--- src/rtl/counter.sv ---
`default_nettype none
// ============================================================================
// Module   : counter
// Purpose  : 8-bit up/down count core of the 8-bit timer. Holds TCNT, supports
//            synchronous parallel load, and raises sticky overflow/underflow
//            flags on wrap-around that are cleared by explicit clear inputs.
// Revision : 1.0 - initial release
// ============================================================================
module counter (
  input  logic       clk,
  input  logic       rst_n,
  input  logic       clk_ena,
  input  logic [7:0] start_counter,
  input  logic       up_down,
  input  logic       load,
  input  logic       enable,
  input  logic       clr_overflow,
  input  logic       clr_underflow,
  output logic       overflow,
  output logic       underflow
);

  localparam logic [7:0] C_MAX = 8'hFF;
  localparam logic [7:0] C_MIN = 8'h00;

  // TCNT keeps its historical name so external benches can probe it.
  logic [7:0] reg_TCNT;
  logic [7:0] tcnt_d;
  logic       overflow_q;
  logic       overflow_d;
  logic       underflow_q;
  logic       underflow_d;

  // A count step happens only when both the prescaler strobe and the enable are high.
  logic w_step;
  assign w_step = enable & clk_ena;

  // Next-state: load beats counting; a wrap on the same edge as a clear wins.
  always_comb begin
    tcnt_d      = reg_TCNT;
    overflow_d  = overflow_q  & ~clr_overflow;
    underflow_d = underflow_q & ~clr_underflow;
    if (load) begin
      tcnt_d = start_counter;
    end else if (w_step) begin
      if (up_down) begin
        tcnt_d = reg_TCNT + 8'd1;
        if (reg_TCNT == C_MAX) begin
          overflow_d = 1'b1;
        end
      end else begin
        tcnt_d = reg_TCNT - 8'd1;
        if (reg_TCNT == C_MIN) begin
          underflow_d = 1'b1;
        end
      end
    end
  end

  // State registers with asynchronous active-low reset.
  always_ff @(posedge clk or negedge rst_n) begin
    if (!rst_n) begin
      reg_TCNT    <= 8'h00;
      overflow_q  <= 1'b0;
      underflow_q <= 1'b0;
    end else begin
      reg_TCNT    <= tcnt_d;
      overflow_q  <= overflow_d;
      underflow_q <= underflow_d;
    end
  end

  assign overflow  = overflow_q;
  assign underflow = underflow_q;

endmodule
`default_nettype wire

--- config.mk ---
export PLATFORM = ihp-sg13g2
export DESIGN_NAME = counter
export DESIGN_NICKNAME = d
export VERILOG_FILES = /design/src/rtl/counter.sv
export SDC_FILE = /design/constraint.sdc
export NUM_CORES = 1
export LEC_CHECK = 0
export ABC_AREA = 0
export BUFFER_PORTS_ARGS = -buffer_cell sg13g2_buf_2
export CAP_MARGIN = 10
export CORE_AREA = 20 20 83 86
export CTS_CLUSTER_SIZE = 6
export DETAILED_ROUTE_END_ITERATION = 12
export DIE_AREA = 0 0 103 106
export GPL_ROUTABILITY_DRIVEN = 0
export SLEW_MARGIN = 40
export SYNTH_ARGS = -nofsm -noshare
export SYNTH_HDL_FRONTEND = slang
export SYNTH_SLANG_ARGS = --single-unit
--- constraint.sdc ---
create_clock -name clk -period 1.6 [get_ports clk]
set_input_delay 0.08 -clock clk [delete_from_list [all_inputs] [get_ports clk]]
set_output_delay 0.08 -clock clk [all_outputs]
set_load 0.005 [all_outputs]
# Word level (Yosys, flattened, before mapping)
# Index checks and enable logic that the tools add are counted.
# op_classes
n_lt_le_gt_ge	0
eq_ne	1
addsub	2
div_mod_pow	0
reduce_logical	2
mul	0
n_shift	0
muxes	11
n_bitwise	5
# ops
operator	count
$mux W8	3
$add A8 B1 Y8 const B	1
$eq A8 B8 Y1 const B	1
$logic_not A8 Y1	1
$mux W1	8
$sub A8 B1 Y8 const B	1
$and A1 B1 Y1	3
$not A1 Y1	2
$reduce_bool A2 Y1	1
# totals
out_inout_bits	2
wordCells	24
ff_bits	10
input_bits	16
ram_bits	0
mem_bits_ro	0
memories	0
latchBits	0

# Depth between registers and ports, before layout
# Gate-level depths: netlist of run 1.
# depth
word_depth	6
mapped_depth	5
depth_no_buf	4

# Least setup slack after synthesis of run 1
# Ideal clock, no wire load.
# synth_timing
kind	register to register
start	reg reg_TCNT[0]
end	reg reg_TCNT[5]
path_slack_ns	0.698
synth_period_minus_slack_ns	0.902
arrival_time_ns	0.782
n_path_buf	0
path_stages_with_launch	5
cell_sequence	dfrbpq_1 > nor4_2 > a22oi_1 > or4_1 > nand3_1
# synth_between
elab_chain_len	4
elab_cells_between_ends	5
classes_between	add/sub (2); mux (3)
# synth_rtl
item	line_no	source
start, declared	27	logic [7:0] reg_TCNT;
start signal, assigned	67	reg_TCNT <= tcnt_d;
$sub A8 B1 Y8 / $add A8 B1 Y8 (equally long branches)	52, 47	
$mux W8 *	46	if (up_down) begin
$mux W8 *	45	end else if (w_step) begin
$mux W8 *	43	if (load) begin
# Every way passes the cells marked *; elsewhere a longest branch is shown, timed or not. The select of a mux whose other input is x is not followed.
# A chain may end at the register's enable or synchronous reset.

# Final worst setup path of run 1
# Ends and elaborated chain as after synthesis.

==> results.json, run 1 <==
{
  "status": "finished, final reports clean",
  "slew_viol_final": 0,
  "netlist_top_cells_area": "dfrbpq_1 42%, o21ai_1 6.2%, nand2_1 5.6%, nand3_1 4.7%, a22oi_1 4.6%",
  "synth_area_mm2": 0.00117,
  "cts_tree": "built",
  "path_class": "flop to flop",
  "cp.depth": 4,
  "slew_headroom_pct": 89.8,
  "postCtsSetupBuffers": 0,
  "fin_skew_ns": 0.00723,
  "slowest_delay_ns": 0.28,
  "layout-drive-gt1-share_pct": 25.5,
  "avgViaCountPerCell": 5.95,
  "grt_max_degree": 9,
  "drv_cap": 0,
  "num_antenna_cells": 0,
  "setup_ws_ns": 0.585,
  "num_rows": 16,
  "grt_pass1_vias": 604,
  "hold_buffers": 0,
  "dp_hpwl_um": 1700,
  "synth_cells": 76,
  "path_clk_slew_ns": 0.06,
  "period_share_pct": 63.5,
  "crit_path_start_kind": "flop",
  "yosys.cell_count.top_type": "dfrbpq_1",
  "min_period_ns": 1.02,
  "synth_top_area_share_pct": 41.9,
  "post_cts_resized": 0,
  "dieArea_mm2": 0.0109,
  "setup_viol": 0,
  "cts_buffer_depth": 2,
  "grt_pass1_wl_um": 3550,
  "htree_num_levels": 1,
  "fanout_violations": 0,
  "holdPathEnd": "underflow",
  "r2r_end": "reg_TCNT[5]",
  "taps": 0,
  "reg2reg_slack_ns": 0.58,
  "postRouteAntennaNets": 0,
  "p_leak_nw": 156,
  "worstMarginPinSlew_ns": 0.256,
  "critPathBufInv": 0,
  "peakVddDrop_uv": 3120,
  "antenna_found_initial": 0,
  "grt.overflow.total": 0,
  "hold_depth": 2,
  "port_buffers": 17,
  "numCtsBuffers": 3,
  "power.density_mw_per_mm2": 409,
  "nets": 112,
  "critical_path.slowest_cell": "nor4_2",
  "cts_root_buf": "buf_2",
  "grt_use_total_pct": 3.02,
  "drc": 0,
  "cp-end-kind": "flop",
  "dr.pass1.iters": 4,
  "drtIter0Drc": 49,
  "fp.dieH_um": 106,
  "cpLargestDelayFamily": "simple AND/OR/NAND/NOR gates",
  "io_pins": 18,
  "wire_per_inst_um": 22.4,
  "pre_cts_slack_ns": 0.617,
  "tns_ns": 0,
  "r2r_cells": 4,
  "regToRegStartpoint": "reg_TCNT[0]",
  "ys_seq_elements": 10,
  "worstPathMaxFanout": 6,
  "hold_viol_final": 0,
  "yosys-top-cells-count": "10 x dfrbpq_1, 9 x nand2_1, 8 x o21ai_1",
  "vias": 559,
  "rsz0062_at_grt": "false",
  "whs_ns": 0.0626,
  "seq_area_frac_synth_pct": 41.9,
  "syn_area_per_cell_um2": 15.4,
  "area_delta_synth_final_pct": 14.0,
  "clock-sinks": 10,
  "syn_nets": 92,
  "die_x_um": 103,
  "n_fill_cell": 257,
  "clk_latency_ns": 0.16,
  "yosys_warnings": 1,
  "min-delay-start": "clr_underflow",
  "crit_chain": "nor4_2 > a22oi_1 > or4_1 > nand3_1",
  "synth_area_leader_cell": "dfrbpq_1",
  "ys_types": 26,
  "worst_ep_arrival_time_ns": 1.06,
  "hold_class": "input port to flop",
  "crit_required_ns": 1.64,
  "drt_wl_total_um": 2110,
  "core_mm2": 0.00377,
  "timing.fmax_mhz": 985,
  "ys.flop_type": "dfrbpq_1",
  "initial_utilization_pct": 31.0
}
==> flip-flops by register name (all words and copies together) (netlist names) <==
| register | flops |
|---|---|
| reg_TCNT | 8 |
| overflow | 1 |
| underflow | 1 |
==> worst max-delay path by stage <==
stage	start	end	slack, ns
global placement	reg_TCNT[0]	reg_TCNT[5]	0.64
CTS	reg_TCNT[0]	reg_TCNT[5]	0.59
global route	reg_TCNT[0]	reg_TCNT[5]	0.51
floorplan	reg_TCNT[0]	reg_TCNT[5]	0.70
detailed placement	reg_TCNT[0]	reg_TCNT[6]	0.62
finish	reg_TCNT[0]	reg_TCNT[5]	0.58
==> metal layers <==
layer | global-route usage, % | vias up | wire, um
Metal1 | - | 316 | -
Metal2 | 7.72 | 243 | 1180
Metal3 | 4.77 | 0 | 928
Metal4 | 0 | 0 | 0
Metal5 | 0 | - | 0
==> worst register-to-register path: cells and delay by family (launching register included) <==
kind | cells | stage delay (ns)
flip-flops | 1 | 0.25
AND/OR/NAND/NOR | 3 | 0.50
AO/OA/AOI/OAI | 1 | 0.15
==> per-stage QoR <==
| step | total power (W) | cell area [um2] | std cells | util (%) |
|---|---|---|---|---|
| 6_report | 0.000545 | 1330 | 94 | 35.3 |
| 5_1_grt | 0.000573 | 1330 | 94 | 35.3 |
| 4_1_cts | 0.000548 | 1330 | 94 | 35.3 |
| 3_5_place_dp | 0.000459 | 1310 | 91 | 34.6 |
| 3_3_place_gp | 0.000458 | 1310 | 91 | 34.6 |
| 2_1_floorplan | 0.000433 | 1170 | 76 | - |
==> kinds of logic (layout without fill, tap and decap cells) <==
family	after synthesis	after routing	synth area share [%]
mux	2	2	3.26
xor+xnor	5	5	6.20
simple gates	38	38	32.4
compound gates	14	14	11.9
buf+inv	7	25	4.34
flops	10	10	41.9
==> cell type report <==
| class | count | area, um2 | share of cell area [%] |
|---|---|---|---|
| inverters | 2 | 10.9 | 0.816 |
| repair buffers | 20 | 176 | 13.2 |
| clock buffers | 3 | 27.2 | 2.04 |
| multi-input cells | 59 | 630 | 47.2 |
| flip-flops and latches | 10 | 490 | 36.7 |
==> cell usage in the layout (no fill, tap or decap) <==
master and n:
mux2_1 1, nor2b_1 3, nand2_2 1, and3_1 2, buf_2 20, nor3_1 2
dfrbpq_1 10, nor2_1 3, nor4_1 2, xnor2_1 3, nand2_1 9, a21o_1 1
inv_1 2, and4_2 1, xor2_1 2, and2_1 2, or4_1 3, buf_1 3
o21ai_1 8, nand4_1 1, nand3_1 6, nand2b_1 1, a22oi_1 5, mux2_2 1
nor4_2 1, and4_1 1
==> where the power goes <==
group | switching [W] | internal, W | total (W)
Clock | 0.0000528 | 0.0000374 | 0.0000904
Combinational | 0.0000327 | 0.0000397 | 0.0000724
Sequential | 0.0000223 | 0.000360 | 0.000383
Total | 0.000108 | 0.000437 | 0.000545
No activity file was read; power rests on OpenSTA's default activity.
==> inputs of run 2 (changes only) <==
--- a/config.mk
+++ b/config.mk
@@ -5,7 +5,7 @@
 export SDC_FILE = /design/constraint.sdc
 export NUM_CORES = 1
 export LEC_CHECK = 0
-export ABC_AREA = 0
+export ABC_AREA = 1
 export BUFFER_PORTS_ARGS = -buffer_cell sg13g2_buf_2
 export CAP_MARGIN = 10
 export CORE_AREA = 20 20 83 86
==> constraint.sdc (replaced) <==
create_clock -name clk -period 0.85 [get_ports clk]
set_input_delay 0.0425 -clock clk [delete_from_list [all_inputs] [get_ports clk]]
set_output_delay 0.0425 -clock clk [all_outputs]
set_load 0.005 [all_outputs]
==> results.json, run 2 <==
{
  "status": "finished with violations",
  "violations": "setup timing",
  "reg2reg_slack_ns": -0.18,
  "cpLargestDelayFamily": "XOR/XNOR gates",
  "core_mm2": 0.00377,
  "regToRegStartpoint": "reg_TCNT[1]",
  "grt_max_degree": 9,
  "area_delta_synth_final_pct": 38.7,
  "die_x_um": 103,
  "io_pins": 18,
  "layout_common_cells": "34 x buf_1, 22 x buf_2, 11 x nand2_1",
  "fp.dieH_um": 106,
  "power.density_mw_per_mm2": 710,
  "netlist_top_cells_area": "dfrbpq_1 38%, xnor2_1 7.8%, o21ai_1 7.0%, nand2_1 6.7%, a22oi_1 5.9%",
  "n_fill_cell": 225,
  "cp.depth": 6,
  "wl_metal4_um": 134,
  "taps": 0,
  "yosys.cell_count.top_type": "nand2_1",
  "clk_latency_ns": 0.16,
  "p_switching_w": 0.000317,
  "grt_pass1_wl_um": 4920,
  "synth_cells": 91,
  "worst_ep_arrival_time_ns": 1.08,
  "ys.flop_type": "dfrbpq_1",
  "p_leak_nw": 134,
  "p_int_w": 0.000959,
  "synth_top_area_share_pct": 37.8,
  "crit_path_start_kind": "flop",
  "numCtsBuffers": 3,
  "drc": 0,
  "wire_per_inst_um": 20.7,
  "drtIter0Drc": 80,
  "crit_required_ns": 0.91,
  "initial_utilization_pct": 34.3,
  "largest-register": "reg_TCNT",
  "dp_hpwl_um": 2420,
  "place_area_mm2": 0.00163,
  "htree_num_levels": 1,
  "peakVddDrop_uv": 4260,
  "metal2Wirelength_um": 1780,
  "cp_common_cell": "o21ai_1",
  "period_share_pct": 121,
  "yosys-top-cells-count": "12 x nand2_1, 10 x dfrbpq_1, 10 x o21ai_1",
  "yosys_warnings": 1,
  "hold_buffers": 0,
  "design_area_mm2": 0.00180,
  "critical_path.slowest_cell": "dfrbpq_2",
  "setup_ws_ns": -0.178,
  "path_clk_slew_ns": 0.06,
  "dr.pass1.iters": 4,
  "synth_area_mm2": 0.00130,
  "rsz0062_at_grt": "true",
  "synth_area_leader_cell": "dfrbpq_1",
  "ys_types": 21,
  "p_seq_share_pct": 56.9,
  "combPwrFrac_pct": 29.7,
  "timing.fmax_mhz": 973,
  "r2r_cells": 6,
  "vias": 831,
  "cts_tree": "built",
  "critPathBufInv": 1,
  "slowest_delay_ns": 0.22,
  "syn_area_per_cell_um2": 14.2,
  "slew_viol_final": 0,
  "min-delay-start": "clr_underflow",
  "drt_wl_total_um": 3060,
  "num_rows": 16,
  "antenna_found_initial": 0,
  "final_common_cell": "buf_1",
  "grt.overflow.total": 0,
  "tns_ns": -0.792,
  "num_antenna_cells": 0,
  "hold_viol_final": 0,
  "dieArea_mm2": 0.0109,
  "hold_class": "input port to flop",
  "ys_seq_elements": 10,
  "grt_use_total_pct": 4.22,
  "path_class": "flop to flop",
  "cts_root_buf": "buf_2",
  "min_period_ns": 1.03,
  "wl_metal3_um": 1150,
  "fin_util_pct": 47.6,
  "fin_skew_ns": 0.00636,
  "grt_pass1_vias": 812,
  "clkPwrFrac_pct": 13.4,
  "worstPathMaxFanout": 3,
  "cp-end-kind": "flop",
  "syn_nets": 107,
  "power_w": 0.00128,
  "port_buffers": 17,
  "p_sw_share_pct": 24.9,
  "nets": 166,
  "clock-sinks": 10,
  "largest_reg_flops": 8,
  "cp-endpoint": "reg_TCNT[5]",
  "drv_cap": 0,
  "avgViaCountPerCell": 5.61,
  "crit_path_start": "reg_TCNT[1]",
  "postRouteAntennaNets": 0,
  "layout-drive-gt1-share_pct": 26.4,
  "seq_area_frac_synth_pct": 37.8,
  "crit_chain": "xnor2_1 > nand3_1 > buf_1 > o21ai_1 > xor2_1 > o21ai_1",
  "r2r_end": "reg_TCNT[5]",
  "slew_headroom_pct": 92.8,
  "fanout_violations": 0,
  "setup_viol": 7,
  "cts_buffer_depth": 2,
  "worstMarginPinSlew_ns": 0.180
}
-- run 2: cell types whose count changed after synthesis, sizes merged, moves of 3 or more --
| cell | previous run | this run |
|---|---|---|
| nand2 | 10 | 14 |
| xnor2 | 3 | 7 |
| buf | 5 | 2 |
| inv | 2 | 8 |
| nor2 | 3 | 6 |
| a21oi | 0 | 4 |
| or4 | 3 | 0 |
-- run 2: per-layer routing --
| metal | GRT usage [%] | part of all wire (%) |
|---|---|---|
| Metal2 | 12.4 | 58 |
| Metal3 | 5.56 | 38 |
| Metal4 | 0 | 4.4 |
| Metal5 | 0 | 0 |
-- run 2: power groups by stage --
stage / logic [W] / registers (W) / clock network (W)
final: 0.000379 / 0.000726 / 0.000171
after global routing: 0.000423 / 0.000729 / 0.000199
after CTS: 0.000330 / 0.000723 / 0.000174
after detailed placement: 0.000309 / 0.000734 / 0
after global placement: 0.000305 / 0.000734 / 0
after floorplan: 0.000185 / 0.000729 / 0
-- run 2: worst min-delay path by stage --
stage           endpoint  slack (ns)  cells past startpoint
6_report       underflow        0.02                      2
5_1_grt        underflow       0.006                      2
4_1_cts        underflow        0.01                      2
3_5_place_dp   underflow        0.19                      2
3_3_place_gp   underflow        0.19                      2
2_1_floorplan  underflow        0.12                      1
-- run 2: cell families (layout without fill, tap and decap cells) --
kind of cell    Yosys count  count (layout)  synth area share, %
simple gates             40              40                 27.9
compound gates           21              21                 15.7
xor+xnor                 10              10                 11.2
flops                    10              10                 37.8
buf+inv                  10              67                 7.42
-- run 2: repair_timing --
action	4_1_cts	5_1_grt
setup endpoints to repair	6	7
gates resized for setup	1	7
pin swaps	8	15
setup buffers	6	7
-- run 2: final cells by class --
cell class / count / area [um2] / area share (%)
clock buffers: 3 / 27.2 / 1.52
flip-flops and latches: 10 / 499 / 27.8
multi-input cells: 71 / 737 / 41.0
inverters: 8 / 43.5 / 2.42
repair buffers: 56 / 490 / 27.3
-- run 2: through the flow --
stage	setup slack (ns)	std cells	hold slack, ns
2_1_floorplan	-0.0627	91	0.123
3_3_place_gp	-0.109	133	0.191
3_5_place_dp	-0.152	133	0.189
4_1_cts	-0.124	142	0.0141
5_1_grt	-0.298	148	0.00577
6_report	-0.178	148	0.0219
==> inputs of run 3 (changes only) <==
--- a/config.mk
+++ b/config.mk
@@ -9,10 +9,12 @@
 export BUFFER_PORTS_ARGS = -buffer_cell sg13g2_buf_2
 export CAP_MARGIN = 10
 export CORE_AREA = 20 20 83 86
+export CTS_BUF_LIST = sg13g2_buf_8
 export CTS_CLUSTER_SIZE = 6
 export DETAILED_ROUTE_END_ITERATION = 12
 export DIE_AREA = 0 0 103 106
 export GPL_ROUTABILITY_DRIVEN = 0
+export SKIP_CTS_REPAIR_TIMING = 1
 export SLEW_MARGIN = 40
 export SYNTH_ARGS = -nofsm -noshare
 export SYNTH_HDL_FRONTEND = slang
==> results.json, run 3 (same netlist as run 2, synthesis figures left out) <==
{
  "status": "finished with violations",
  "violations": "setup timing",
  "grt_pass1_wl_um": 4760,
  "drv_cap": 0,
  "fin_skew_ns": 0.00212,
  "p_leak_nw": 134,
  "htree_num_levels": 1,
  "num_antenna_cells": 0,
  "die_x_um": 103,
  "power_w": 0.00146,
  "crit_path_start": "reg_TCNT[1]",
  "layout-drive-gt1-share_pct": 26.1,
  "cts_tree": "built",
  "final_common_cell": "buf_1",
  "r2r_end": "reg_TCNT[5]",
  "worstPathMaxFanout": 3,
  "drtIter0Drc": 35,
  "slew_viol_final": 0,
  "vias": 827,
  "period_share_pct": 122,
  "grt.overflow.total": 0,
  "cts_buffer_depth": 2,
  "io_pins": 18,
  "slew_headroom_pct": 90.4,
  "clock-sinks": 10,
  "grt_pass1_vias": 772,
  "timing.fmax_mhz": 966,
  "wire_per_inst_um": 22.1,
  "r2r_cells": 6,
  "peakVddDrop_uv": 3520,
  "core_mm2": 0.00377,
  "setup_ws_ns": -0.186,
  "nets": 160,
  "setup_viol": 6,
  "cts_root_buf": "buf_8",
  "area_delta_synth_final_pct": 36.8,
  "hold_viol_final": 0,
  "rsz0062_at_grt": "true",
  "path_clk_slew_ns": 0.03,
  "worstMarginPinSlew_ns": 0.241,
  "grt_max_degree": 9,
  "port_buffers": 17,
  "largest-register": "reg_TCNT",
  "num_rows": 16,
  "drc": 0,
  "crit_required_ns": 0.86,
  "cp-end-kind": "flop",
  "dp_hpwl_um": 2420,
  "initial_utilization_pct": 34.3,
  "n_fill_cell": 233,
  "numCtsBuffers": 3,
  "cp-endpoint": "reg_TCNT[5]",
  "layout_common_cells": "29 x buf_1, 19 x buf_2, 11 x nand2_1",
  "dieArea_mm2": 0.0109,
  "hold_class": "input port to flop",
  "taps": 0,
  "avgViaCountPerCell": 5.82,
  "clk_latency_ns": 0.12,
  "largest_reg_flops": 8,
  "postRouteAntennaNets": 0,
  "fp.dieH_um": 106,
  "whs_ns": 0.0651,
  "grt_use_total_pct": 4.05,
  "reg2reg_slack_ns": -0.19,
  "worst_ep_arrival_time_ns": 1.04,
  "fanout_violations": 0,
  "power.density_mw_per_mm2": 826,
  "multi_input_area_um2": 731,
  "path_class": "flop to flop",
  "crit_path_start_kind": "flop",
  "min_period_ns": 1.04,
  "regToRegStartpoint": "reg_TCNT[1]",
  "drt_wl_total_um": 3130,
  "dr.pass1.iters": 4,
  "register_area_um2": 497,
  "antenna_found_initial": 0
}
==> run 3: layout make-up <==
type	count	area share, %
Sequential cell	10	28.0
Clock buffer	3	3.99
Multi-Input combinational cell	71	41.2
Inverter	8	2.46
Timing Repair Buffer	50	24.3
==> run 3: worst min path at each step <==
stage	endpoint	cells after the start	from
2_1_floorplan	underflow	1	clr_underflow
4_1_cts	underflow	2	clr_underflow
6_report	underflow	2	clr_underflow
3_3_place_gp	underflow	2	clr_underflow
5_1_grt	underflow	2	clr_underflow
3_5_place_dp	underflow	2	clr_underflow
==> run 3: per-layer routing <==
metal | up-vias | share of wire, % | track usage (%) | wire length (um)
Metal4 | 0 | 5.5 | 0 | 173
Metal1 | 422 | - | - | -
Metal3 | 31 | 37 | 5.43 | 1170
Metal5 | - | 0 | 0 | 0
Metal2 | 374 | 57 | 11.7 | 1790
==> run 3: worst max-delay path: stages (launching register included) <==
cell,delay (ns)
dfrbpq_2,0.21
xnor2_1,0.14
nand3_1,0.15
buf_1,0.10
o21ai_1,0.11
xor2_1,0.14
o21ai_1,0.07
==> run 3: report_power, final <==
part           switching, W  total (W)  internal, W
logic              0.000177   0.000351     0.000175
clock network      0.000120   0.000380     0.000260
registers         0.0000372   0.000732     0.000695
==> run 3: metrics by stage <==
stage / setup slack, ns / setup TNS (ns) / instances / cell area (um2) / util, %
floorplan: -0.0627 / -0.155 / 91 / 1310 / -
global placement: -0.109 / -0.349 / 133 / 1630 / 43.1
detailed placement: -0.152 / -0.502 / 133 / 1630 / 43.1
CTS: -0.183 / -0.517 / 136 / 1700 / 45.0
global route: -0.271 / -1.32 / 142 / 1770 / 47.0
finish: -0.186 / -0.737 / 142 / 1770 / 47.0
